## config.mk

```make
export PLATFORM = asap7
export DESIGN_NAME = ram_fifo_ctrl
export DESIGN_NICKNAME = d
export VERILOG_FILES = /design/src/rtl/ram_fifo_ctrl.sv
export SDC_FILE = /design/constraint.sdc
export NUM_CORES = 1
export LEC_CHECK = 0
export ABC_AREA = 1
export ABC_CLOCK_PERIOD_IN_PS = 505
export BUFFER_PORTS_ARGS = -buffer_cell BUFx2_ASAP7_75t_R
export CORE_MARGIN = 0.75
export CORE_UTILIZATION = 29
export CORNER = WC
export DETAILED_ROUTE_END_ITERATION = 7
export GPL_ROUTABILITY_DRIVEN = 1
export PLACE_DENSITY = 0.54
export SYNTH_ARGS = -nofsm -noshare
export SYNTH_HDL_FRONTEND = slang
export SYNTH_SLANG_ARGS = --single-unit
export TNS_END_PERCENT = 100
```

## constraint.sdc

```tcl
# times in ps, capacitances in fF
create_clock -name clk -period 505 [get_ports clk]
set_clock_uncertainty 20 [all_clocks]
set_input_delay 50.5 -clock clk [delete_from_list [all_inputs] [get_ports clk]]
set_output_delay 50.5 -clock clk [all_outputs]
set_load 10 [all_outputs]
```

## src/rtl/ram_fifo_ctrl.sv

```systemverilog
// Valid/ready FIFO controller wrapped around a single-port 16x16 RAM with a registered output stage.
// Optional synchronous flush port enabled by defining RAM_FIFO_FLUSH_EN.
module ram_fifo_ctrl #(
   parameter int ADSize  = 4,
   parameter int DASize  = 16,
   parameter int RAMSize = 16
) (
   input  logic              clk,
   input  logic              rst,
`ifdef RAM_FIFO_FLUSH_EN
   input  logic              flush,
`endif
   input  logic              in_valid,
   output logic              in_ready,
   input  logic [DASize-1:0] in_data,
   output logic              out_valid,
   input  logic              out_ready,
   output logic [DASize-1:0] out_data,
   output logic [ADSize:0]   count,
   output logic              en_read,
   output logic              en_write,
   output logic [ADSize-1:0] addr,
   output logic [DASize-1:0] DMin,
   input  logic [DASize-1:0] DMout
);

   localparam logic [ADSize:0]   FULL_COUNT = (ADSize+1)'(RAMSize);
   localparam logic [ADSize-1:0] PTR_ONE    = ADSize'(1);
   localparam logic [ADSize:0]   CNT_ONE    = (ADSize+1)'(1);

   logic [ADSize-1:0] wr_ptr_reg;
   logic [ADSize-1:0] rd_ptr_reg;
   logic [ADSize:0]   count_reg;
   logic              rd_pend_reg;
   logic              out_valid_reg;
   logic [DASize-1:0] out_data_reg;

   logic flush_w;
   logic want_rd;
   logic wr_fire;

`ifdef RAM_FIFO_FLUSH_EN
   assign flush_w = flush;
`else
   assign flush_w = 1'b0;
`endif

   // A read is only started when the output stage and the return slot are both free.
   assign want_rd  = (count_reg != '0) && !rd_pend_reg && !out_valid_reg;
   assign in_ready = !rst && !flush_w && (count_reg != FULL_COUNT) && !want_rd;
   assign wr_fire  = in_valid && in_ready;

   assign en_read  = want_rd;
   assign en_write = wr_fire;
   assign addr     = want_rd ? rd_ptr_reg : wr_ptr_reg;
   assign DMin     = rst ? '0 : in_data;

   assign count     = count_reg;
   assign out_valid = out_valid_reg;
   assign out_data  = out_data_reg;

   always_ff @(posedge clk or posedge rst) begin
      if (rst) begin
         wr_ptr_reg    <= '0;
         rd_ptr_reg    <= '0;
         count_reg     <= '0;
         rd_pend_reg   <= 1'b0;
         out_valid_reg <= 1'b0;
         out_data_reg  <= '0;
      end else if (flush_w) begin
         wr_ptr_reg    <= '0;
         rd_ptr_reg    <= '0;
         count_reg     <= '0;
         rd_pend_reg   <= 1'b0;
         out_valid_reg <= 1'b0;
      end else begin
         // Port is exclusive, so count moves by at most one per cycle.
         if (want_rd) begin
            rd_ptr_reg  <= rd_ptr_reg + PTR_ONE;
            count_reg   <= count_reg - CNT_ONE;
            rd_pend_reg <= 1'b1;
         end else if (wr_fire) begin
            wr_ptr_reg  <= wr_ptr_reg + PTR_ONE;
            count_reg   <= count_reg + CNT_ONE;
         end

         if (rd_pend_reg) begin
            out_data_reg  <= DMout;
            out_valid_reg <= 1'b1;
            rd_pend_reg   <= 1'b0;
         end else if (out_valid_reg && out_ready) begin
            out_valid_reg <= 1'b0;
         end
      end
   end

endmodule

```

### After elaboration in Yosys (flattened, before gate mapping)

Index checks and enable logic that the tools add are counted.

| storage, ports and cells | value |
|---|---|
| output and inout port bits | 45 |
| flip-flop bits (word level) | 31 |
| word-level logic and storage cells | 34 |
| bits of input ports | 36 |

| operators by class | value |
|---|---|
| bitwise logic cells | 1 |
| reductions and logical operators | 14 |
| eq/ne operators | 1 |
| add/subtract/negate cells | 4 |
| multiplexer cells | 8 |

Operator list:

| operator | count |
|---|---|
| $mux W16 | 1 |
| $mux W5 | 2 |
| $add A4 B1 Y4 const B | 2 |
| $logic_and A1 B1 Y1 | 6 |
| $add A5 B1 Y5 const B | 1 |
| $ne A5 B5 Y1 const B | 1 |
| $reduce_bool A5 Y1 | 1 |
| $sub A5 B1 Y5 const B | 1 |
| $logic_not A1 Y1 | 4 |
| $mux W1 | 4 |
| $mux W4 | 1 |
| $reduce_bool A2 Y1 | 2 |
| $reduce_and A2 Y1 | 1 |
| $not A1 Y1 | 1 |

### Longest topological paths before layout

Gate-level depths: netlist of the first run.

| depth | value |
|---|---|
| depth in word-level cells | 8 |
| depth in mapped cells | 10 |
| depth with buffers taken out | 9 |

### Worst setup path before layout of the first run

Ideal clock, no wire load.

| path | value |
|---|---|
| path kind | reg-to-reg |
| start point | register count_reg[4], in the netlist count[4] |
| end point | register count_reg[0], in the netlist count[0] |
| cell stages (with the launch flop) | 7 |
| setup slack | 1.0 ps |
| arrival | 448.4 ps |
| clock period less this slack | 504.0 ps |
| library setup time | 35.5 ps |
| path through | DFFASRHQNx1 INVx1 AO21x1 NOR2x2 AO21x1 BUFx3 XOR2x2 |

| on the way | value |
|---|---|
| longest elaborated chain between the ends | 7 |

Ends and longest elaborated chain:

| item | line | source |
|---|---|---|
| from (decl) | 33 | `logic [ADSize:0] count_reg;` |
| from (signal assigned) | 80 | `count_reg <= count_reg - CNT_ONE;` |
| from (signal assigned) | 84 | `count_reg <= count_reg + CNT_ONE;` |
| $reduce_bool A5 Y1 | 49 | `assign want_rd = (count_reg != '0) && !rd_pend_reg && !out_valid_reg;` |
| $logic_and A1 B1 Y1 (2 in series) | 49 |  |
| $logic_not A1 Y1 | 50 | `assign in_ready = !rst && !flush_w && (count_reg != FULL_COUNT) && !want_rd;` |
| $logic_and A1 B1 Y1 * | 50 |  |
| via in_ready | 14 | `output logic in_ready,` |
| $logic_and A1 B1 Y1 * | 51 | `assign wr_fire = in_valid && in_ready;` |
| $reduce_bool A2 Y1 (no source line) * | - |  |

The timed path passes the listed nets; every way through them passes the cells marked *.
A chain may end at the register's enable or synchronous reset.

### Worst setup path after layout of the first run

| path | value |
|---|---|
| start point | register count_reg[1], in the netlist count[1] |
| end point | output addr[2] |

| on the way | value |
|---|---|
| longest elaborated chain between the ends | 4 |

Ends and longest elaborated chain:

| item | line | source |
|---|---|---|
| $reduce_bool A5 Y1 | 49 |  |
| $logic_and A1 B1 Y1 (2 in series) | 49 |  |
| $mux W4 | 55 | `assign addr = want_rd ? rd_ptr_reg : wr_ptr_reg;` |
| to (decl) | 22 | `output logic [ADSize-1:0] addr,` |

Every way passes these cells.

==> qor.csv, run 1 <==
metric,value,unit
cts_root_buf,BUFx2,
dp_hpwl,384,um
worstSetupPathType,reg -> out,
syn_to_final_growth,52.17,%
cp.arrival,428,ps
fin_nets,370,
route.m3.wl,223,um
period_share,98.67,%
crit_path_end_kind,primary output,
core_area,85.26,um2
vias,1992,
pin_count,81,
synth_largest_area_cell,DFFASRHQNx1,
gp_congestion,0.5061,
syn_area_per_cell,0.1397,um2
initial_core_util,29.50,%
synth-seq-cells,31,
ys_types,24,
crit_fanout,5,
hp-class,in -> reg,
maxCapViolCount,0,
yosysWarnings,1,
critical_path.slowest_cell,DFFASRHQNx1,
clk_latency,74,ps
grt_usage,5.557,%
cp-start-kind,flip-flop,
drtIter0Drc,41,
cts_buffer_depth,2,
ant_nets,0,
die_area,116.9,um2
cts_htree_levels,2,
n_antenna_cell,0,
io_buffer_count,80,
fin_ws,6.698,ps
m2Wirelength,215,um
grt_max_degree,33,
dr.pass1.iters,2,
status,completed,
fin_tns_setup,0,ps
cts_buffers,5,
cts_tree,done,
m4_length,67,um
cp_slowest_stage_delay,112,ps
fillCellCount,461,
hold_violations,0,
cts_num_sinks,31,
tightest_slew,209.4,ps
first_global_vias,1898,
clk_pin_slew,44,ps
num_rows,34,
wl_per_cell,1.308,um
final_cell_area,38.27,um2
period_needed,498.3,ps
via_per_inst,4.955,
setup_viol,0,
top_layer_used,M5,
p_leak,381.7,nW
die_width,10.81,um
dpl_worst_slack,26.52,ps
wirelength,526,um
synth.area.top_cells,"DFFASRHQNx1, NOR2x1, AO21x1",
worstPathCellList,NAND2x2 > NOR2x1 > AOI21x1 > BUFx6f > NOR2x1 > AO21x1 > BUFx6f,
overflow,0,
stdcell_count,402,
worstPathRequired,435,ps
ir_worst_vdd,0.004295,V
max_freq,2.007,GHz
slew_violations,0,
rsz0062_at_grt,true,
syn_inst,180,
synth_top_area_share,46.72,%
p_per_area,13770,mW/mm2
drive_gt1_share,52.10,%
yosysSeqAreaShare,46.72,%
synth_area,25.15,um2
die_h,10.81,um
grt_pass1_wl,811,um
largest_reg_flops,16,
place_area,34.00,um2
dp.cells,356,
slew_headroom,34.57,%
drc_errors,0,
[final timing paths]
| check | slack, ps | startpoint | depth (start not counted) | end |
|---|---|---|---|---|
| setup / recovery | 7 | count[1]$_DFFE_PP0P_ | 7 | addr[2] |
| hold / removal | 6 | DMout[15] | 3 | out_data[15]$_DFFE_PP0P_ |
| setup reg to reg | 19 | count[1]$_DFFE_PP0P_ | 8 | count[0]$_DFFE_PP0P_ |
| hold reg to reg | 66 | rd_pend_reg$_DFF_PP0_ | 1 | out_valid$_DFFE_PP0P_ |
| max in group asynchronous | 274 | rst | 5 | out_data[0]$_DFFE_PP0P_ |
| min in group asynchronous | 19 | rst | 4 | out_data[4]$_DFFE_PP0P_ |
[layout by cell type (no fill, tap or decap)]
cell / count
AND2x2: 18
AND2x4: 2
AND3x1: 1
AO21x1: 23
AO21x2: 2
AOI21x1: 6
BUFx10: 1
BUFx12f: 1
BUFx2: 122
BUFx3: 1
BUFx6f: 6
BUFx8: 1
DFFASRHQNx1: 31
INVx1: 29
INVx2: 2
NAND2x1: 3
NAND2x2: 3
NOR2x1: 27
NOR2x2: 1
NOR3x1: 1
OA21x2: 2
OAI21x1: 5
OR3x1: 2
TIEHIx1: 31
XNOR2x1: 1
XNOR2x2: 2
XOR2x2: 10
[synth_stat cells]
| master | n |
|---|---|
| DFFASRHQNx1 | 31 |
| NOR3x1 | 1 |
| XNOR2x1 | 1 |
| TIEHIx1 | 1 |
| AO21x2 | 2 |
| BUFx3 | 1 |
| INVx1 | 31 |
| AND3x1 | 1 |
| NOR2x2 | 1 |
| OAI21x1 | 5 |
| OA21x2 | 2 |
| OR3x1 | 2 |
| AND2x4 | 1 |
| NAND2x1 | 3 |
| AND2x2 | 19 |
| BUFx6f | 1 |
| AOI21x1 | 6 |
| BUFx2 | 4 |
| XNOR2x2 | 2 |
| BUFx4f | 2 |
| NOR2x1 | 27 |
| AO21x1 | 23 |
| NAND2x2 | 3 |
| XOR2x2 | 10 |
[cells by family after synthesis]
logic type                synth area share, %
AOI/OAI and AO/OA                       14.72
other                                  0.1739
DFF                                     46.72
buffers and inverters                   8.406
and+or+nand+nor                         21.62
xor gates and xnor gates                8.348
[worst max-delay path: cells and delay by family (launching register included)]
| kind | cells | cell delay, ps |
|---|---|---|
| buffers and inverters | 2 | 79 |
| AO/OA/AOI/OAI | 2 | 83 |
| flip-flops | 1 | 112 |
| AND/OR/NAND/NOR | 3 | 77 |
[power breakdown]
group	switching (mW)	leakage, nW	internal, mW
Sequential	0.0228	74.2	0.101
Clock	0.0184	12.3	0.0196
Combinational	0.222	295	0.142
[metal layers]
metal  vias to the layer above  global-route usage (%)
M5                           0                   1.892
M1                         817                       -
M7                           -                       0
M4                          35                   2.711
M2                        1030                   12.53
M6                           0                       0
M3                         110                   10.20
[final cells by class]
class                   instances  area [um2]  area share, %
tie cells                      31       1.356          3.543
clock buffers                   7      0.7436          1.943
inverters                      31       1.385          3.619
multi-input cells             109       11.30          29.52
well taps                      68       1.983          5.181
flip-flops and latches         31       11.75          30.70
repair buffers                125       9.754          25.49
[metrics by stage]
| stage | utilization [%] | hold WS [ps] | power (mW) |
|---|---|---|---|
| after floorplan | - | 23.02 | 0.4124 |
| after global placement | 39.88 | 47.26 | 0.4614 |
| after detailed placement | 39.88 | 47.69 | 0.4621 |
| after CTS | 43.11 | 1.802 | 0.5145 |
| after global routing | 44.89 | 1.318 | 0.5466 |
| final | 44.89 | 6.163 | 0.5269 |
[what timing repair did]
action,4_1_cts,5_1_grt
gates resized for setup,8,11
pin swaps,1,5
setup buffers,4,5
endpoints found under the setup margin,5,5
cloned,0,1
hold endpoints to repair,18,9
hold buffers,20,9
(Power assumes the default switching activity.)
==> run 2, diff against run 1 <==
--- a/config.mk
+++ b/config.mk
@@ -9,11 +9,12 @@
 export ABC_CLOCK_PERIOD_IN_PS = 505
 export BUFFER_PORTS_ARGS = -buffer_cell BUFx2_ASAP7_75t_R
 export CORE_MARGIN = 0.75
-export CORE_UTILIZATION = 29
+export CORE_UTILIZATION = 43
 export CORNER = WC
 export DETAILED_ROUTE_END_ITERATION = 7
 export GPL_ROUTABILITY_DRIVEN = 1
-export PLACE_DENSITY = 0.54
+export GPL_TIMING_DRIVEN = 1
+export PLACE_DENSITY = 0.73
 export SYNTH_ARGS = -nofsm -noshare
 export SYNTH_HDL_FRONTEND = slang
 export SYNTH_SLANG_ARGS = --single-unit
==> qor.csv, run 2 (synthesis gave the netlist of run 1 again) <==
metric,value,unit,change
fin_nets,371,,+0.27%
dr.pass1.iters,2,,unchanged
setup_viol,0,,unchanged
wirelength,535,um,+1.7%
grt_pass1_wl,836,um,+3.1%
cp_top_family,simple AND/OR/NAND/NOR gates,,
die_width,9.147,um,-15%
cts_tree,done,,
period_share,97.87,%,-0.81 points
finalPower,0.5279,mW,+0.19%
rsz0062_at_grt,true,,
cp_slowest_stage_delay,116,ps,+4 ps
io_buffer_count,80,,unchanged
period_needed,494.2,ps,-4.073 ps
max_freq,2.023,GHz,+0.82%
gp_congestion,0.5178,,+2.3%
drc_errors,0,,unchanged
cts_root_buf,BUFx2,,
cts_buffers,5,,unchanged
drtIter0Drc,10,,-76%
place_area,33.65,um2,-1.0%
core_area,57.56,um2,-32%
hp-class,in -> reg,,
syn_to_final_growth,51.19,%,
crit_path_end_kind,primary output,,
maxCapViolCount,0,,unchanged
tightest_slew,213.3,ps,+3.933 ps
clk_latency,75,ps,about the same
utilization,66.06,%,+21 points
cp.arrival,424,ps,-4 ps
wl_per_cell,1.365,um,+4.3%
pin_count,81,,unchanged
final_cell_mix,"BUFx2, DFFASRHQNx1, TIEHIx1, INVx1, NOR2x1",,
fin_tns_setup,0,ps,unchanged
worstPathCellList,NAND2x2 > NOR2x1 > AOI21x1 > BUFx3 > NOR2x2 > AND2x4 > BUFx12f,,
initial_core_util,43.69,%,+14 points
worstPathRequired,435,ps,about the same
ir_worst_vdd,0.002975,V,-31%
slew_violations,0,,unchanged
grt_max_degree,33,,unchanged
vias,2049,,+2.9%
die_h,9.147,um,-15%
overflow,0,,unchanged
cts_buffer_depth,2,,unchanged
worstSetupPathType,reg -> out,,
final_cell_area,38.02,um2,-0.65%
critical_path.slowest_cell,DFFASRHQNx1,,
dp_hpwl,370.1,um,-3.6%
cp-start-kind,flip-flop,,
slew_headroom,33.34,%,-1.2 points
cts_num_sinks,31,,unchanged
n_antenna_cell,0,,unchanged
via_per_inst,5.227,,+5.5%
die_area,83.67,um2,-28%
p_per_area,13880,mW/mm2,+0.85%
hold_violations,0,,unchanged
p_leak,381.0,nW,-0.17%
largest_reg_flops,16,,unchanged
critPathBufInv,2,,unchanged
status,completed,,
ant_nets,0,,unchanged
crit_fanout,3,,-2
final_common_cell,BUFx2,,
cts_htree_levels,2,,unchanged
clk_pin_slew,49,ps,+5 ps
first_global_vias,2034,,+7.2%
grt_usage,7.523,%,+2.0 points
num_rows,28,,-18%
fillCellCount,314,,-32%
drive_gt1_share,52.68,%,+0.58 points
run 2: worst register-to-register path, stage by stage (launching register included):
cell	delay [ps]
DFFASRHQNx1	116
NAND2x2	36
NOR2x1	29
AOI21x1	34
BUFx2	44
BUFx2	35
XOR2x2	46
NAND2x1	20
OAI21x1	20
AND2x2	35
OAI21x1	17
run 2: final cells by class:
cell class / instances / area (um2) / share of cell area [%]
tap: 56 / 1.633 / 4.294
multi-input combinational: 109 / 11.30 / 29.72
clock buffer: 7 / 0.7436 / 1.956
clock inverter: 1 / 0.07290 / 0.1917
timing repair buffer: 126 / 9.754 / 25.65
inverter: 31 / 1.414 / 3.719
sequential: 31 / 11.75 / 30.90
tie: 31 / 1.356 / 3.566
run 2: metrics by stage:
stage | hold WS (ps) | setup WS [ps] | std cells
2_1_floorplan | 23.02 | 1.016 | 210
3_3_place_gp | 48.24 | 41.57 | 344
3_5_place_dp | 49.77 | 35.89 | 344
4_1_cts | 0.4092 | 0.8963 | 375
5_1_grt | 0.6030 | -9.735 | 392
6_report | 6.195 | 10.77 | 392
run 2: power by group:
part | internal (mW) | switching (mW) | total, mW
logic | 0.140 | 0.223 | 0.364
clock network | 0.0202 | 0.0196 | 0.0399
registers | 0.101 | 0.0232 | 0.124
run 2: what timing repair did:
item                                    in CTS  in global routing
gates cloned                                 0                  0
setup buffers                                3                  6
pin swaps                                    2                  5
resized for setup                            7                 13
endpoints found under the setup margin       6                  5
hold endpoints to repair                    30                 11
hold buffers                                20                 11
run 2: path summary, 6_finish.rpt:
kind                                       startpoint  depth (start not counted)  slack [ps]                       end
worst max register to register   count[1]$_DFFE_PP0P_                         10          27      count[4]$_DFFE_PP0P_
min in group asynchronous                         rst                          3          13  out_data[11]$_DFFE_PP0P_
worst max-delay path             count[1]$_DFFE_PP0P_                          7          11                  en_write
worst min register to register  out_valid$_DFFE_PP0P_                          1          69     out_valid$_DFFE_PP0P_
worst min-delay path                         DMout[9]                          3           6   out_data[9]$_DFFE_PP0P_
max in group asynchronous                         rst                          4         292   out_data[8]$_DFFE_PP0P_
run 2: per-layer routing:
| layer | track usage [%] | routed length (um) | part of all wire, % |
|---|---|---|---|
| M2 | 16.01 | 194 | 36 |
| M3 | 14.54 | 264 | 49 |
| M4 | 3.356 | 52 | 9.7 |
| M5 | 2.915 | 24 | 4.5 |
| M6 | 0 | 0 | 0 |
| M7 | 0 | 0 | 0 |
==> run 3, diff against run 2 <==
--- a/config.mk
+++ b/config.mk
@@ -14,7 +14,9 @@
 export DETAILED_ROUTE_END_ITERATION = 7
 export GPL_ROUTABILITY_DRIVEN = 1
 export GPL_TIMING_DRIVEN = 1
+export MAX_ROUTING_LAYER = M5
 export PLACE_DENSITY = 0.73
+export SETUP_SLACK_MARGIN = 50.0
 export SYNTH_ARGS = -nofsm -noshare
 export SYNTH_HDL_FRONTEND = slang
 export SYNTH_SLANG_ARGS = --single-unit
==> qor.csv, run 3 (synthesis gave the netlist of run 1 again) <==
metric,value,unit,change
dp_hpwl,361.7,um,-2.3%
io_buffer_count,80,,unchanged
core_area,57.56,um2,unchanged
final_common_cell,BUFx2,,
via_per_inst,5.233,,+0.12%
vias,2020,,-1.4%
hold_path_depth,3,,unchanged
hp-class,in -> reg,,
clk_pin_slew,43,ps,-6 ps
wl_per_cell,1.259,um,-7.7%
drtIter0Drc,18,,+8
wirelength,486,um,-9.2%
cts_buffers,5,,unchanged
dpl_worst_slack,29.22,ps,-6.674 ps
largest_reg_flops,16,,unchanged
worstPathRequired,435,ps,about the same
period_share,98.18,%,+0.32 points
stdcell_count,386,,-1.5%
crit_path_end_kind,primary output,,
cts_buffer_depth,2,,unchanged
dp.cells,342,,-0.58%
finalPower,0.5338,mW,+1.1%
die_h,9.147,um,unchanged
hold_violations,0,,unchanged
setup_viol,0,,unchanged
first_global_vias,1986,,-2.4%
n_antenna_cell,0,,unchanged
timing.rr.end,count[0]$_DFFE_PP0P_,,
num_rows,28,,unchanged
slew_headroom,35.03,%,+1.7 points
maxCapViolCount,0,,unchanged
final_cell_area,37.97,um2,-0.15%
cts_tree,done,,
fillCellCount,321,,+2.2%
gp_congestion,0.5619,,+8.5%
cp-start-kind,flip-flop,,
die_width,9.147,um,unchanged
place_area,33.71,um2,+0.17%
p_leak,390.0,nW,+2.4%
hp-start,DMout[15],,
ff2ff_path_depth,8,,-2
worstSetupPathType,reg -> out,,
crit_fanout,6,,+3
period_needed,495.8,ps,+1.602 ps
status,completed,,
pin_count,81,,unchanged
grt_pass1_wl,829,um,-0.84%
overflow,0,,unchanged
p_per_area,14060,mW/mm2,+1.3%
cp.arrival,425,ps,+2 ps
r2r_start,count[0]$_DFFE_PP0P_,,
r2r_slack,39,ps,+12 ps
fin_ws,9.169,ps,-1.602 ps
grt_max_degree,33,,unchanged
max_freq,2.017,GHz,-0.32%
holdWs,5.592,ps,-0.6036 ps
die_area,83.67,um2,unchanged
cts_num_sinks,31,,unchanged
fin_nets,366,,-1.3%
ant_nets,0,,unchanged
clk_latency,74,ps,about the same
ir_worst_vdd,0.003289,V,+11%
grt_usage,9.510,%,+2.0 points
drc_errors,0,,unchanged
rsz0062_at_grt,true,,
endpoint,addr[2],,
drive_gt1_share,53.33,%,+0.65 points
slew_violations,0,,unchanged
cts_root_buf,BUFx2,,
cts_htree_levels,2,,unchanged
tightest_slew,207.9,ps,-5.414 ps
final_cell_mix,"BUFx2, DFFASRHQNx1, TIEHIx1, INVx1, NOR2x1",,
initial_core_util,43.69,%,unchanged
worstSetupStartpoint,count[0]$_DFFE_PP0P_,,
dr.pass1.iters,3,,+1
syn_to_final_growth,50.95,%,
[run 3: area by class of cell]
cell class | instances | area, um2 | area share, %
clock buffers | 7 | 0.7436 | 1.959
inverters | 31 | 1.400 | 3.687
multi-input cells | 109 | 11.39 | 29.99
flip-flops and latches | 31 | 11.75 | 30.95
well taps | 56 | 1.633 | 4.301
tie cells | 31 | 1.356 | 3.571
repair buffers | 121 | 9.696 | 25.54
[run 3: per-layer routing]
layer	part of all wire, %	routed length (um)	global-route usage, %
M2	36	177	15.83
M3	47	226	13.76
M4	10	49	2.876
M5	6.8	33	3.467
M6	0	0	-
M7	0	0	-
[run 3: how the worst min path moves through the flow]
stage / to
2_1_floorplan: out_valid$_DFFE_PP0P_
3_3_place_gp: out_valid$_DFFE_PP0P_
3_5_place_dp: out_valid$_DFFE_PP0P_
4_1_cts: out_data[15]$_DFFE_PP0P_
5_1_grt: out_data[15]$_DFFE_PP0P_
6_report: out_data[15]$_DFFE_PP0P_
[run 3: through the flow]
| stage | setup TNS [ps] | util, % |
|---|---|---|
| finish | 0 | 65.96 |
| global route | -17.24 | 65.96 |
| CTS | 0 | 65.43 |
| detailed placement | 0 | 58.56 |
| global placement | 0 | 58.56 |
| floorplan | 0 | - |
[run 3: power breakdown]
group	total, mW	switching [mW]	internal [mW]
combinational	0.373	0.225	0.148
sequential	0.123	0.0221	0.101
clock	0.0375	0.0179	0.0195
[run 3: repair_timing]
item                       4_1_cts  5_1_grt
setup buffers                   12        3
cloned                           1        0
hold endpoints to repair        18        1
pin swaps                        6        7
setup endpoints to repair       13       14
hold buffers                    20        1
resized for setup               25        1
[run 3: worst max-delay path: stages (launching register included)]
cell and delay, ps:
DFFASRHQNx1 112, NAND2x2 32, NOR2x1 27, AOI21x1 44, BUFx6f 43, NOR2x1 15, AO21x2 43, BUFx6f 35
